## src/rtl/player_move_controller.sv

```systemverilog
// Snake-and-ladder move engine: walks the current player's token one square per step tick, applies the jump table, detects the winner.
// Optional macro SIX_EXTRA_TURN_EN: a roll of 6 keeps the same player on turn.
module player_move_controller #(
  parameter int NUM_PLAYERS = 2,
  parameter int BOARD_SIZE  = 100,
  parameter int STEP_DELAY  = 25_000_000
) (
  input  logic                     clock,
  input  logic                     reset,
  input  logic                     dice_valid,
  input  logic [3:0]               dice_value,
  output logic                     busy,
  output logic [1:0]               current_player,
  output logic [7*NUM_PLAYERS-1:0] pos_bus,
  output logic                     move_done,
  output logic [3:0]               winner,
  output logic [2:0]               fsm_state
);

  typedef enum logic [2:0] {IDLE, CHECK, STEP, WAIT, JUMP, NEXT, WON} state_t;

  // STEP itself is the first cycle of every square, so WAIT covers the remaining STEP_DELAY-1.
  localparam int CW = (STEP_DELAY > 2) ? $clog2(STEP_DELAY) : 1;
  localparam logic [CW-1:0] WAIT_LOAD = CW'((STEP_DELAY >= 2) ? STEP_DELAY - 2 : 0);

  state_t        state;
  logic [2:0]    steps;
  logic [2:0]    roll;
  logic [CW-1:0] delay;
  logic [6:0]    cur_pos;
  logic [7:0]    target;
  logic [6:0]    dest;
  logic [1:0]    next_player;

  function automatic logic [6:0] jump_to(input logic [6:0] p);
    case (p)
      7'd4:    jump_to = 7'd14;
      7'd9:    jump_to = 7'd31;
      7'd21:   jump_to = 7'd42;
      7'd28:   jump_to = 7'd84;
      7'd51:   jump_to = 7'd67;
      7'd72:   jump_to = 7'd91;
      7'd80:   jump_to = 7'd99;
      7'd17:   jump_to = 7'd7;
      7'd54:   jump_to = 7'd34;
      7'd62:   jump_to = 7'd19;
      7'd64:   jump_to = 7'd60;
      7'd87:   jump_to = 7'd36;
      7'd93:   jump_to = 7'd73;
      7'd95:   jump_to = 7'd75;
      7'd98:   jump_to = 7'd79;
      default: jump_to = p;
    endcase
  endfunction

  assign cur_pos     = pos_bus[7*current_player +: 7];
  assign target      = {1'b0, cur_pos} + {5'b0, steps};
  assign dest        = jump_to(cur_pos);
  assign next_player = (current_player == 2'(NUM_PLAYERS - 1)) ? 2'd0 : current_player + 2'd1;
  assign busy        = (state != IDLE) && (state != WON);
  assign fsm_state   = state;

  always_ff @(posedge clock or posedge reset) begin
    if (reset) begin
      state          <= IDLE;
      pos_bus        <= '0;
      current_player <= 2'd0;
      winner         <= 4'd0;
      move_done      <= 1'b0;
      steps          <= 3'd0;
      roll           <= 3'd0;
      delay          <= '0;
    end else begin
      move_done <= 1'b0;
      case (state)
        IDLE: begin
          if (dice_valid && dice_value >= 4'd1 && dice_value <= 4'd6) begin
            steps <= dice_value[2:0];
            roll  <= dice_value[2:0];
            state <= CHECK;
          end
        end
        CHECK: begin
          if (target > 8'(BOARD_SIZE)) begin
            move_done <= 1'b1;
            state     <= NEXT;
          end else begin
            state <= STEP;
          end
        end
        STEP: begin
          pos_bus[7*current_player +: 7] <= cur_pos + 7'd1;
          steps <= steps - 3'd1;
          delay <= WAIT_LOAD;
          if (STEP_DELAY > 1)      state <= WAIT;
          else if (steps != 3'd1) state <= STEP;
          else                    state <= JUMP;
        end
        WAIT: begin
          if (delay == '0) state <= (steps != 3'd0) ? STEP : JUMP;
          else             delay <= delay - CW'(1);
        end
        JUMP: begin
          pos_bus[7*current_player +: 7] <= dest;
          move_done <= 1'b1;
          if (dest == 7'(BOARD_SIZE)) begin
            winner <= {2'b00, current_player} + 4'd1;
            state  <= WON;
          end else begin
            state <= NEXT;
          end
        end
        NEXT: begin
`ifdef SIX_EXTRA_TURN_EN
          if (roll != 3'd6) current_player <= next_player;
`else
          current_player <= next_player;
`endif
          state <= IDLE;
        end
        WON: state <= WON;
        default: state <= IDLE;
      endcase
    end
  end

endmodule
```

## config.mk

```make
export PLATFORM = ihp-sg13g2
export DESIGN_NAME = player_move_controller
export DESIGN_NICKNAME = d
export VERILOG_FILES = /design/src/rtl/player_move_controller.sv
export SDC_FILE = /design/constraint.sdc
export NUM_CORES = 1
export LEC_CHECK = 0
export CAP_MARGIN = 20
export CORE_ASPECT_RATIO = 0.8
export CORE_MARGIN = 22
export CORE_UTILIZATION = 40
export DETAILED_ROUTE_END_ITERATION = 10
export DONT_BUFFER_PORTS = 1
export PLACE_DENSITY = 0.6
export SETUP_SLACK_MARGIN = 0.15
export SYNTH_ARGS = -nofsm -noshare
export SYNTH_HDL_FRONTEND = slang
export SYNTH_SLANG_ARGS = --single-unit
```

## constraint.sdc

```tcl
create_clock -name clock -period 2.2 [get_ports clock]
set_input_delay 0.55 -clock clock [delete_from_list [all_inputs] [get_ports clock]]
set_output_delay 0.55 -clock clock [all_outputs]
set_load 0.02 [all_outputs]
```

Word-level counts from Yosys, hierarchy flattened
Cells that the tools add are included.
{"block": "op_classes", "shifts": 4, "n_eq_ne": 27, "mux": 17, "addsub": 7, "reduce_logical": 14, "mul": 1, "n_lt_le_gt_ge": 3}
{"cell": "7-bit case mux with 15 select lines", "count": 1}
{"cell": "7-bit by 34-bit variable part select with 14-bit output", "count": 2}
{"cell": "7-bit == test (second input constant)", "count": 8}
{"cell": "25-bit case mux with 2 select lines", "count": 1}
{"cell": "5-bit negator with 34-bit output", "count": 1}
{"cell": "7-bit by 34-bit variable shift with 14-bit output (first input constant)", "count": 1}
{"cell": "14-bit bitwise mux", "count": 2}
{"cell": "14-bit case mux with 2 select lines", "count": 1}
{"cell": "25-bit logical NOT", "count": 1}
{"cell": "25-bit 2-to-1 mux", "count": 1}
{"cell": "25-bit by 1-bit subtractor with 25-bit output (second input constant)", "count": 1}
{"cell": "7-bit by 5-bit == test with 1-bit output (second input constant)", "count": 3}
{"cell": "7-bit by 6-bit == test with 1-bit output (second input constant)", "count": 3}
{"cell": "3-bit case mux with 6 select lines", "count": 1}
{"cell": "3-bit 2-to-1 mux", "count": 5}
{"cell": "14-bit by 6-bit variable part select with 7-bit output", "count": 1}
{"cell": "3-bit == test (second input constant)", "count": 3}
{"cell": "7-bit by 3-bit adder with 8-bit output", "count": 1}
{"cell": "8-bit by 7-bit > comparator with 1-bit output (second input constant)", "count": 1}
{"cell": "2-bit AND reduction", "count": 4}
{"cell": "7-bit by 1-bit adder with 7-bit output (second input constant)", "count": 1}
{"cell": "7-bit by 3-bit == test with 1-bit output (second input constant)", "count": 1}
{"cell": "7-bit by 4-bit == test with 1-bit output (second input constant)", "count": 1}
{"cell": "3-bit by 2-bit == test with 1-bit output (second input constant)", "count": 2}
{"cell": "18 further kinds", "count": 26}
{"block": "totals", "inputBits": 7, "ff_bits": 52}

Logic depth before layout (Yosys ltp)
Gate-level depths: netlist (run 1).
{"block": "depth", "depth_word": 7, "mapped_depth": 12, "depth_no_buf": 8}

Worst setup path before layout (run 1)
OpenSTA, ideal clock, no wires.
{"block": "synth_path", "kind": "register to register", "start": "reg current_player[0]", "end": "reg winner[0]", "arrival_time_ps": 1632, "setup_ps": 119, "path_slack_ps": 449, "stages_incl_launch_ff": 10, "required_ps": 2081, "path_cell_list": "dfrbpq_1 buf_16 mux2_1 nand2_2 nor4_2 nor4_2 nand3_1 nor4_2 nand4_1 mux2_1"}
{"block": "synth_via", "elab_chain_cells": 6, "word_cells_on_any_way": 21, "cone_classes": "add/sub: 1; mul: 1; eq/ne: 16; shift: 1; mux: 1; reduce/logical: 1"}
{"item": "from (decl)", "line": "13", "text": "output logic [1:0] current_player,"}
{"item": "from (signal assigned)", "line": "117", "text": "current_player <= next_player;"}
{"item": "3-bit by 2-bit multiplier with 5-bit output", "line": "56", "text": "assign cur_pos = pos_bus[7*current_player +: 7];"}
{"item": "14-bit by 6-bit variable part select with 7-bit output", "line": "56"}
{"item": "7-bit == test, or another cell as far along", "line": "36", "text": "case (p)"}
{"item": "7-bit case mux with 15 select lines", "line": "36"}
{"item": "7-bit == test", "line": "106", "text": "if (dest == 7'(BOARD_SIZE)) begin"}
{"item": "2-bit AND reduction (no line)"}
{"item": "to (signal assigned)", "line": "107", "text": "winner <= {2'b00, current_player} + 4'd1;"}
{"item": "to (decl)", "line": "16", "text": "output logic [3:0] winner,"}
Several ways; a longest one is shown, not always the timed one.
A chain may end at the register's enable or synchronous reset.

Final worst setup path (run 1)
{"block": "layout_path", "start": "reg current_player[0]", "end": "reg winner[1]"}
Same word-level chain as after synthesis.

==> results of run 1 <==
[per-stage QoR]
stage | setup WS (ns) | cells | hold WS, ns | util
after floorplan | 0.449 | 478 | 0.268 | -
after global placement | 0.243 | 482 | 0.283 | 0.410
after detailed placement | 0.123 | 482 | 0.289 | 0.410
after CTS | 0.221 | 497 | 0.293 | 0.426
after global routing | 0.0813 | 506 | 0.311 | 0.434
final | 0.211 | 506 | 0.293 | 0.434
[power groups by stage]
| stage | Sequential (mW) | Combinational [mW] | Clock [mW] |
|---|---|---|---|
| floorplan | 1.22 | 0.0145 | 0 |
| global placement | 1.22 | 0.0221 | 0 |
| detailed placement | 1.22 | 0.0222 | 0 |
| CTS | 1.21 | 0.0223 | 0.565 |
| global route | 1.20 | 0.0244 | 0.596 |
| finish | 1.21 | 0.0215 | 0.554 |
[logic make-up (layout without fill, tap and decap cells)]
group,count (synthesis),after routing,synth area share
XOR/XNOR,6,6,0.0129
flip-flops,51,51,0.369
AO/OA/AOI/OAI,127,127,0.193
buffers and inverters,62,90,0.0697
AND/OR/NAND/NOR,211,211,0.301
other,1,1,0.00107
multiplexers,20,20,0.0536
[layout by cell type, fill, tap and decap left out, types with 18 or more instances in the layout]
master,Yosys,routed
inv_1,22,27
a21o_1,25,25
nand2_1,27,27
buf_1,26,43
dfrbpq_1,51,50
nor2_1,33,33
nor3_1,19,19
mux2_1,20,19
o21ai_1,56,56
nand3_1,18,18
a21oi_1,25,25
[layout make-up]
type | count | area (um2) | area share
multi-input cells | 364 | 3830 | 0.537
flip-flops and latches | 51 | 2500 | 0.351
repair buffers | 54 | 432 | 0.0606
clock buffers | 9 | 212 | 0.0298
inverters | 22 | 120 | 0.0168
clock inverters | 5 | 27.2 | 0.00382
tie cells | 1 | 7.26 | 0.00102
[repair_timing]
action	in CTS	in global routing
setup endpoints to repair	2	9
hold buffers	0	0
gates resized for setup	0	8
hold endpoints to repair	0	0
pin swaps	1	10
setup buffers	1	9
[sequential cells by signal (all words and copies together) (netlist names)]
| register | cells |
|---|---|
| current_player | 2 |
| fsm_state | 3 |
| move_done | 1 |
| pos_bus | 14 |
| winner | 3 |
| delay | 25 |
| steps | 3 |
[worst paths after layout]
kind | slack [ns] | depth (start not counted) | to | startpoint
max | 0.21 | 11 | winner[1]$_DFFE_PP0P_ | current_player[0]$_DFFE_PP0P_
min | 0.29 | 2 | delay[7]$_DFFE_PP0P_ | delay[7]$_DFFE_PP0P_
max reg2reg | 0.21 | 11 | winner[1]$_DFFE_PP0P_ | current_player[0]$_DFFE_PP0P_
min reg2reg | 0.29 | 2 | delay[7]$_DFFE_PP0P_ | delay[7]$_DFFE_PP0P_
max in group asynchronous | 1.09 | 3 | delay[19]$_DFFE_PP0P_ | reset
min in group asynchronous | 0.62 | 1 | winner[2]$_DFFE_PP0P_ | reset
[critical path, stage by stage (launching register included)]
cell      delay (ns)
dfrbpq_2        0.22
buf_2           0.15
buf_2           0.17
inv_1           0.10
a22oi_1         0.15
nor4_1          0.11
nor2_1          0.13
nand4_1         0.21
nor4_2          0.20
nand4_1         0.17
buf_4           0.13
mux2_1          0.13
[per-layer routing]
metal | global-route usage | vias to the layer above
Metal1 | - | 1793
Metal2 | 0.145 | 1697
Metal3 | 0.115 | 122
Metal4 | 0 | 4
Metal5 | 0 | -
==> impl_metrics.ini, run 1 <==
[routing]
avgRoutedWirePerCell_um = 29.0
avgViaCountPerCell = 7.15
wl_metal2_um = 6680
drc = 0
wl_metal4_um = 585
drt_iter0_drc = 187
metal3_length_um = 7350
via_count = 3616
dr.max_layer_used = Metal5
ant_nets = 0
wl_um = 14700
firstDrtPassIters = 5

[sta]
slew_headroom = 0.851
min_period_ns = 1.99
fin_skew_ns = 0.00448
hold_viol = 0
finalCritPeriodShare = 0.904
drv_slew = 0
drv_fanout = 0
worst_pin_slew_ns = 0.374
rsz0062_at_grt = false
setup_viol = 0
fmax_mhz = 503
fin_setup_tns_ns = 0

[min_path]
hold_class = reg2reg

[yosys]
yosys-top-cells-area = dfrbpq_1 (37%), o21ai_1 (7.5%), mux2_1 (5.4%)
ys_seq_area_frac = 0.369
synth_area_mm2 = 0.00677
ys.flop_type = dfrbpq_1
synth_nets = 485
synth.distinct_cells = 32
yosysWarnings = 1
synthCells = 478
yosysTopAreaCell = dfrbpq_1
synth_seq_cells = 51
synth_top_area_share = 0.369
synth_area_per_cell_um2 = 14.2
yosys.cell_count.top_type = o21ai_1
ys_top_cells_by_count = o21ai_1 (56), dfrbpq_1 (51), nor2_1 (33)

[run]
timing.max_cap.violations = 0

[die]
core_area_mm2 = 0.0164
dieArea_mm2 = 0.0304
die_y_um = 160
io_pins = 32
tap_cells = 0
core.rowCount = 30
die_width_um = 189
start_util = 0.412

[clock_tree]
clockRootBuffer = buf_8
numCtsBuffers = 9
cts.sinks = 51
clock_latency_ns = 0.18
clk_pin_slew_ns = 0.03
cts_tree = built
ctsLongestPathBuffers = 2
htree_levels = 3

[global_route]
grt_max_degree = 9
grt_pass1_vias = 3536
grt_pass1_wl_um = 23000
grt.overflow.total = 0
antenna_found_initial = 0
grt_use_total = 0.0644

[power]
p_comb_frac = 0.012
power.total_mw = 1.78
p_seq_frac = 0.677
pwr-share-clk = 0.311
peakVddDrop_v = 0.00398
power.density_mw_per_mm2 = 250
p_sw_frac = 0.147
internal_power_mw = 1.52
power_switching_mw = 0.262
power.leakage_nw = 610

[critical_path]
cp-end-kind = flop
cp_data_required_time_ns = 2.26
worstSetupPathType = reg2reg
worstPathMaxFanout = 8
cp.arrival_ns = 2.05
cp-start-kind = flop

[finish]
num_antenna_cells = 0
nFillCells = 1037
areaGrowthSynthToFinish_pct = 5.28
postLayoutCellArea_mm2 = 0.00713
nets = 510
drive_above_1_share = 0.0672

[placed_design]
placed_area_mm2 = 0.00675
dp_hpwl_um = 11300
routabilityCongestion = 0.576
io_buffers = 0

[outcome]
status = finished, final reports clean
(Power assumes the default switching activity.)
==> inputs of run 2 (changes only) <==
- ABC_AREA: default -> 1
- CAP_MARGIN: 20 -> 5
==> run 2 against run 1 <==
Effect of this change: flip-flop and latch count did not move; hold slack improved by 0.011 ns; first-iteration DRC count increased by 49%; synthesized cell count rose by 12%; sequential power grew 40%; critical path type unchanged.
==> impl_metrics.ini, run 2 <==
[outcome]
status = finished, final reports clean

[placed_design]
routabilityCongestion = 0.527
dp.cells = 566
dp_slack_ns = 0.0999
dp_hpwl_um = 10400
io_buffers = 0

[power]
p_comb_frac = 0.455
peakVddDrop_v = 0.00638
power.total_mw = 4.15
power.density_mw_per_mm2 = 554
p_seq_frac = 0.411
p_sw_frac = 0.399
pwr-share-clk = 0.134
power.leakage_nw = 528
internal_power_mw = 2.49
power_switching_mw = 1.66

[die]
core.rowCount = 29
die_y_um = 157
core_area_mm2 = 0.0155
io_pins = 32
start_util = 0.415
tap_cells = 0
dieArea_mm2 = 0.0293
die_width_um = 186

[finish]
nFillCells = 975
final_cell_mix = nand2_1 (106), buf_1 (87), inv_1 (71)
areaGrowthSynthToFinish_pct = 16.3
largest_reg_flops = 25
register_area_mm2 = 0.00251
drive_above_1_share = 0.144
multiInputGateArea_mm2 = 0.00358
nets = 635
max_flop_register = delay
top_regs = delay x25, pos_bus x14
instances_no_fill = 631
num_antenna_cells = 0
layout_commonest_cell = nand2_1

[global_route]
grt_use_total = 0.0633
grt.overflow.total = 0
grt_pass1_wl_um = 21200
grt_pass1_vias = 3499
grt_max_degree = 9
antenna_found_initial = 0

[sta]
finalCritPeriodShare = 0.927
min_period_ns = 2.04
fin_skew_ns = 0.00494
drv_slew = 0
setup_viol = 0
fmax_mhz = 490
slew_headroom = 0.855
fin_setup_tns_ns = 0
worst_pin_slew_ns = 0.363
hold_slack_ns = 0.304
drv_fanout = 0
finalWorstSetupSlack_ns = 0.160
hold_viol = 0
rsz0062_at_grt = false

[critical_path]
worstPathMaxFanout = 6
crit_end = winner[2]$_DFFE_PP0P_
cp-start-kind = flop
startpoint = current_player[0]$_DFFE_PP0P_
cp.arrival_ns = 2.10
reg2reg_to = winner[2]$_DFFE_PP0P_
r2r_start = current_player[0]$_DFFE_PP0P_
cp_data_required_time_ns = 2.26
worstSetupPathType = reg2reg
rr_worst_depth = 17
cp-end-kind = flop
r2r_slack_ns = 0.16

[yosys]
yosysWarnings = 1
yosys-top-cells-area = dfrbpq_1 (39%), nand2_1 (14%), nand3_1 (8.9%)
synthCells = 533
ys_top_cells_by_count = nand2_1 (122), inv_1 (66), nor2_1 (65)
synth_area_per_cell_um2 = 12.1
ys.flop_type = dfrbpq_1
yosys.cell_count.top_type = nand2_1
synth_nets = 540
ys_seq_area_frac = 0.388
synth_top_area_share = 0.388
synth.distinct_cells = 29
synth_area_mm2 = 0.00644
synth_seq_cells = 51
yosysTopAreaCell = dfrbpq_1

[clock_tree]
ctsLongestPathBuffers = 2
cts.sinks = 51
hold_buffers = 0
numCtsBuffers = 9
htree_levels = 3
clk_pin_slew_ns = 0.03
clock_latency_ns = 0.18
cts_tree = built
clockRootBuffer = buf_8

[routing]
wl_metal2_um = 6510
metal3_length_um = 7360
via_count = 3763
ant_nets = 0
dr.max_layer_used = Metal4
wl_metal4_um = 418
avgViaCountPerCell = 5.96
avgRoutedWirePerCell_um = 22.7
drt_iter0_drc = 278
wl_um = 14300
firstDrtPassIters = 4
drc = 0

[run]
timing.max_cap.violations = 0

[min_path]
hold_class = reg2reg
[run 2: changes by cell type after synthesis, moves of 16 or more]
cell     delta
nand2_1    +95
nand3_1    +45
inv_1      +44
nor2_1     +32
o21ai_1    -30
a21o_1     -23
mux2_1     -20
buf_1      -18
and2_1     -16
[run 2: kinds of logic (layout without fill, tap and decap cells)]
logic type / Yosys count / count (layout) / synth area share
compound gates: 58 / 58 / 0.0848
xor+xnor: 3 / 3 / 0.00676
flops: 51 / 51 / 0.388
other cells: 1 / 1 / 0.00113
buf+inv: 81 / 179 / 0.0769
simple gates: 339 / 339 / 0.442
[run 2: through the flow]
| step | cell area [um2] | utilization |
|---|---|---|
| after global placement | 6650 | 0.429 |
| after CTS | 6900 | 0.445 |
| after floorplan | 6440 | - |
| after detailed placement | 6650 | 0.429 |
| final | 7490 | 0.483 |
| after global routing | 7490 | 0.483 |
[run 2: power by group through the flow]
stage               clock, mW  sequential (mW)  combinational, mW
floorplan                   0             1.66               1.15
global placement            0             1.72               1.55
detailed placement          0             1.72               1.55
CTS                     0.572             1.71               1.57
global route            0.609             1.73               2.07
finish                  0.558             1.70               1.89
[run 2: cell type report]
type                            instances  share of cell area
Inverter                               67              0.0489
Timing Repair Buffer                   98               0.105
Tie cell                                1            0.000969
Multi-Input combinational cell        400               0.478
Clock inverter                          5             0.00363
Clock buffer                            9              0.0283
Sequential cell                        51               0.335
[run 2: how the worst min path moves through the flow]
stage                                      end  slack (ns)            startpoint  cells past startpoint
after detailed placement  delay[3]$_DFFE_PP0P_        0.30  delay[3]$_DFFE_PP0P_                      2
final                     delay[3]$_DFFE_PP0P_        0.30  delay[3]$_DFFE_PP0P_                      2
after global routing      delay[3]$_DFFE_PP0P_        0.32  delay[3]$_DFFE_PP0P_                      2
after floorplan           delay[6]$_DFFE_PP0P_        0.28  delay[6]$_DFFE_PP0P_                      2
after CTS                 delay[3]$_DFFE_PP0P_        0.31  delay[3]$_DFFE_PP0P_                      2
after global placement    delay[6]$_DFFE_PP0P_        0.29  delay[6]$_DFFE_PP0P_                      2
[run 2: layer usage]
layer   vias up  track usage
Metal1     1950            -
Metal2     1718        0.133
Metal3       95        0.121
Metal4        0            0
Metal5        -            0
[run 2: worst max-delay path, cell delays in order, from the launching register on]
cell and delay (ns):
dfrbpq_2 0.22, nor2_2 0.08, buf_1 0.07, nand2_1 0.04, nand2_2 0.12, buf_1 0.11
nand2_2 0.06, nor2_1 0.06, nand2_1 0.06, nor2b_1 0.17, nand3_1 0.22, o21ai_1 0.18
nand3_1 0.13, nor2_2 0.07, nand2_2 0.06, nor2_2 0.12, buf_1 0.10, nor2b_1 0.03
[run 2: repair_timing]
| item | 4_1_cts | 5_1_grt |
|---|---|---|
| setup endpoints to repair | 3 | 34 |
| resized for setup | 2 | 57 |
| setup buffers | 0 | 51 |
| pin swaps | 0 | 20 |
==> inputs of run 3 (changes only) <==
- RECOVER_POWER: default -> 100
==> run 3 against run 2 <==
Effect of this change: non-clock buffer count did not move; sequential share of layout area fell by 0.065 points; clock-buffer cell count unchanged; sequential power barely moved; flip-flop and latch count unchanged; global-route usage is the same; final cell count unchanged; die area stayed put; final area is essentially flat; clock power barely moved; highest routed layer unchanged; register-to-register slack got worse by 0.05 ns.
==> impl_metrics.ini, run 3 (same netlist as run 2, synthesis figures left out) <==
[outcome]
status = finished, final reports clean

[critical_path]
cp_data_required_time_ns = 2.26
worstSetupPathType = reg2reg
cp-start-kind = flop
crit_chain = nor2_2 -> buf_1 -> nand2_1 -> nand2_2 -> buf_1 -> nand2_2 -> nor2_1 -> nand2_1 -> nor2b_1 -> nand3_1 -> o21ai_1 -> nand3_1 -> nor2_2 -> nand2_2 -> nor2_2 -> buf_1 -> nor2b_1
cp-end-kind = flop
cp.arrival_ns = 2.15
path_delay_family = simple AND/OR/NAND/NOR gates
rr_worst_depth = 17
slowest_stage = dfrbpq_1
crit_cells = 17
worstPathMaxFanout = 6
cp.buffers_inverters = 3
critical_path.max_stage_delay_ns = 0.24

[finish]
num_antenna_cells = 0
final_cell_mix = nand2_1 (106), buf_1 (87), inv_1 (71)
final_util = 0.482
areaGrowthSynthToFinish_pct = 16.2
largest_reg_flops = 25
drive_above_1_share = 0.138
layout_commonest_cell = nand2_1
instances_no_fill = 631
nets = 635
max_flop_register = delay
top_regs = delay x25, pos_bus x14

[routing]
avgRoutedWirePerCell_um = 22.7
ant_nets = 0
avgViaCountPerCell = 5.96
wl_um = 14300
via_count = 3760
drt_iter0_drc = 277
firstDrtPassIters = 4
drc = 0

[die]
dieArea_mm2 = 0.0293
start_util = 0.415
core_area_mm2 = 0.0155
die_width_um = 186
io_pins = 32
tap_cells = 0
core.rowCount = 29
die_y_um = 157

[sta]
finalCritPeriodShare = 0.951
drv_slew = 0
setup_viol = 0
min_period_ns = 2.09
fin_skew_ns = 0.00490
hold_viol = 0
slew_headroom = 0.855
worst_pin_slew_ns = 0.364
drv_fanout = 0
fmax_mhz = 478
finalWorstSetupSlack_ns = 0.108

[run]
timing.max_cap.violations = 0

[min_path]
hold_class = reg2reg
hold_depth = 2

[clock_tree]
clockRootBuffer = buf_8
clk_pin_slew_ns = 0.03
htree_levels = 3
ctsLongestPathBuffers = 2
cts.sinks = 51
numCtsBuffers = 9
cts_tree = built
clock_latency_ns = 0.18

[placed_design]
routabilityCongestion = 0.527
dp_slack_ns = 0.0999
io_buffers = 0
dp_hpwl_um = 10400
dp.cells = 566

[global_route]
antenna_found_initial = 0
grt_use_total = 0.0633
grt.overflow.total = 0
grt_max_degree = 9
grt_pass1_wl_um = 21200
grt_pass1_vias = 3499

[power]
power.density_mw_per_mm2 = 554
power.total_mw = 4.15
power.leakage_nw = 528
peakVddDrop_v = 0.00639
==> run 3: cell types whose count changed in the layout (fill, tap and decap cells not counted) <==
cell,delta
dfrbpq_1,+4
dfrbpq_2,-4
==> run 3: power by group <==
part / switching (mW) / total [mW] / internal (mW)
registers: 0.199 / 1.70 / 1.50
logic: 1.21 / 1.89 / 0.680
clock network: 0.248 / 0.557 / 0.309
==> run 3: final timing paths <==
path | to | slack [ns] | from
worst min-delay path | delay[3]$_DFFE_PP0P_ | 0.30 | delay[3]$_DFFE_PP0P_
worst min register to register | delay[3]$_DFFE_PP0P_ | 0.30 | delay[3]$_DFFE_PP0P_
worst max register to register | winner[2]$_DFFE_PP0P_ | 0.11 | current_player[0]$_DFFE_PP0P_
worst max-delay path | winner[2]$_DFFE_PP0P_ | 0.11 | current_player[0]$_DFFE_PP0P_
max in group asynchronous | delay[11]$_DFFE_PP0P_ | 1.06 | reset
min in group asynchronous | pos_bus[5]$_DFFE_PP0P_ | 0.62 | reset
==> run 3: layout make-up <==
class	instances	area, um2
clock buffer	9	212
fill	975	8040
multi-input combinational	400	3580
inverter	67	367
timing repair buffer	98	786
sequential	51	2500
tie	1	7.26
clock inverter	5	27.2
==> run 3: worst register-to-register path: stages, from the launching register on <==
cell and delay, ns:
dfrbpq_1 0.24, nor2_2 0.10, buf_1 0.08, nand2_1 0.04, nand2_2 0.12, buf_1 0.11
nand2_2 0.06, nor2_1 0.06, nand2_1 0.06, nor2b_1 0.17, nand3_1 0.23, o21ai_1 0.18
nand3_1 0.13, nor2_2 0.07, nand2_2 0.06, nor2_2 0.12, buf_1 0.10, nor2b_1 0.03
==> run 3: through the flow <==
step | instance area (um2) | TNS (ns) | hold slack, ns
floorplan | 6440 | 0 | 0.276
global placement | 6650 | 0 | 0.293
detailed placement | 6650 | 0 | 0.298
CTS | 6900 | 0 | 0.308
global route | 7480 | -0.0694 | 0.325
finish | 7480 | 0 | 0.304
==> run 3: per-layer routing <==
layer   vias up  wire length, um  GRT usage
Metal5        -                0          0
Metal4        0              443          0
Metal3       99             7350      0.121
Metal2     1712             6510      0.133
Metal1     1949                -          -
==> run 3: what timing repair did <==
item | in CTS | in global routing
gates resized for setup | 2 | 57
pin swaps | 0 | 20
hold buffers | 0 | 0
endpoints found under the setup margin | 3 | 34
setup buffers | 0 | 51
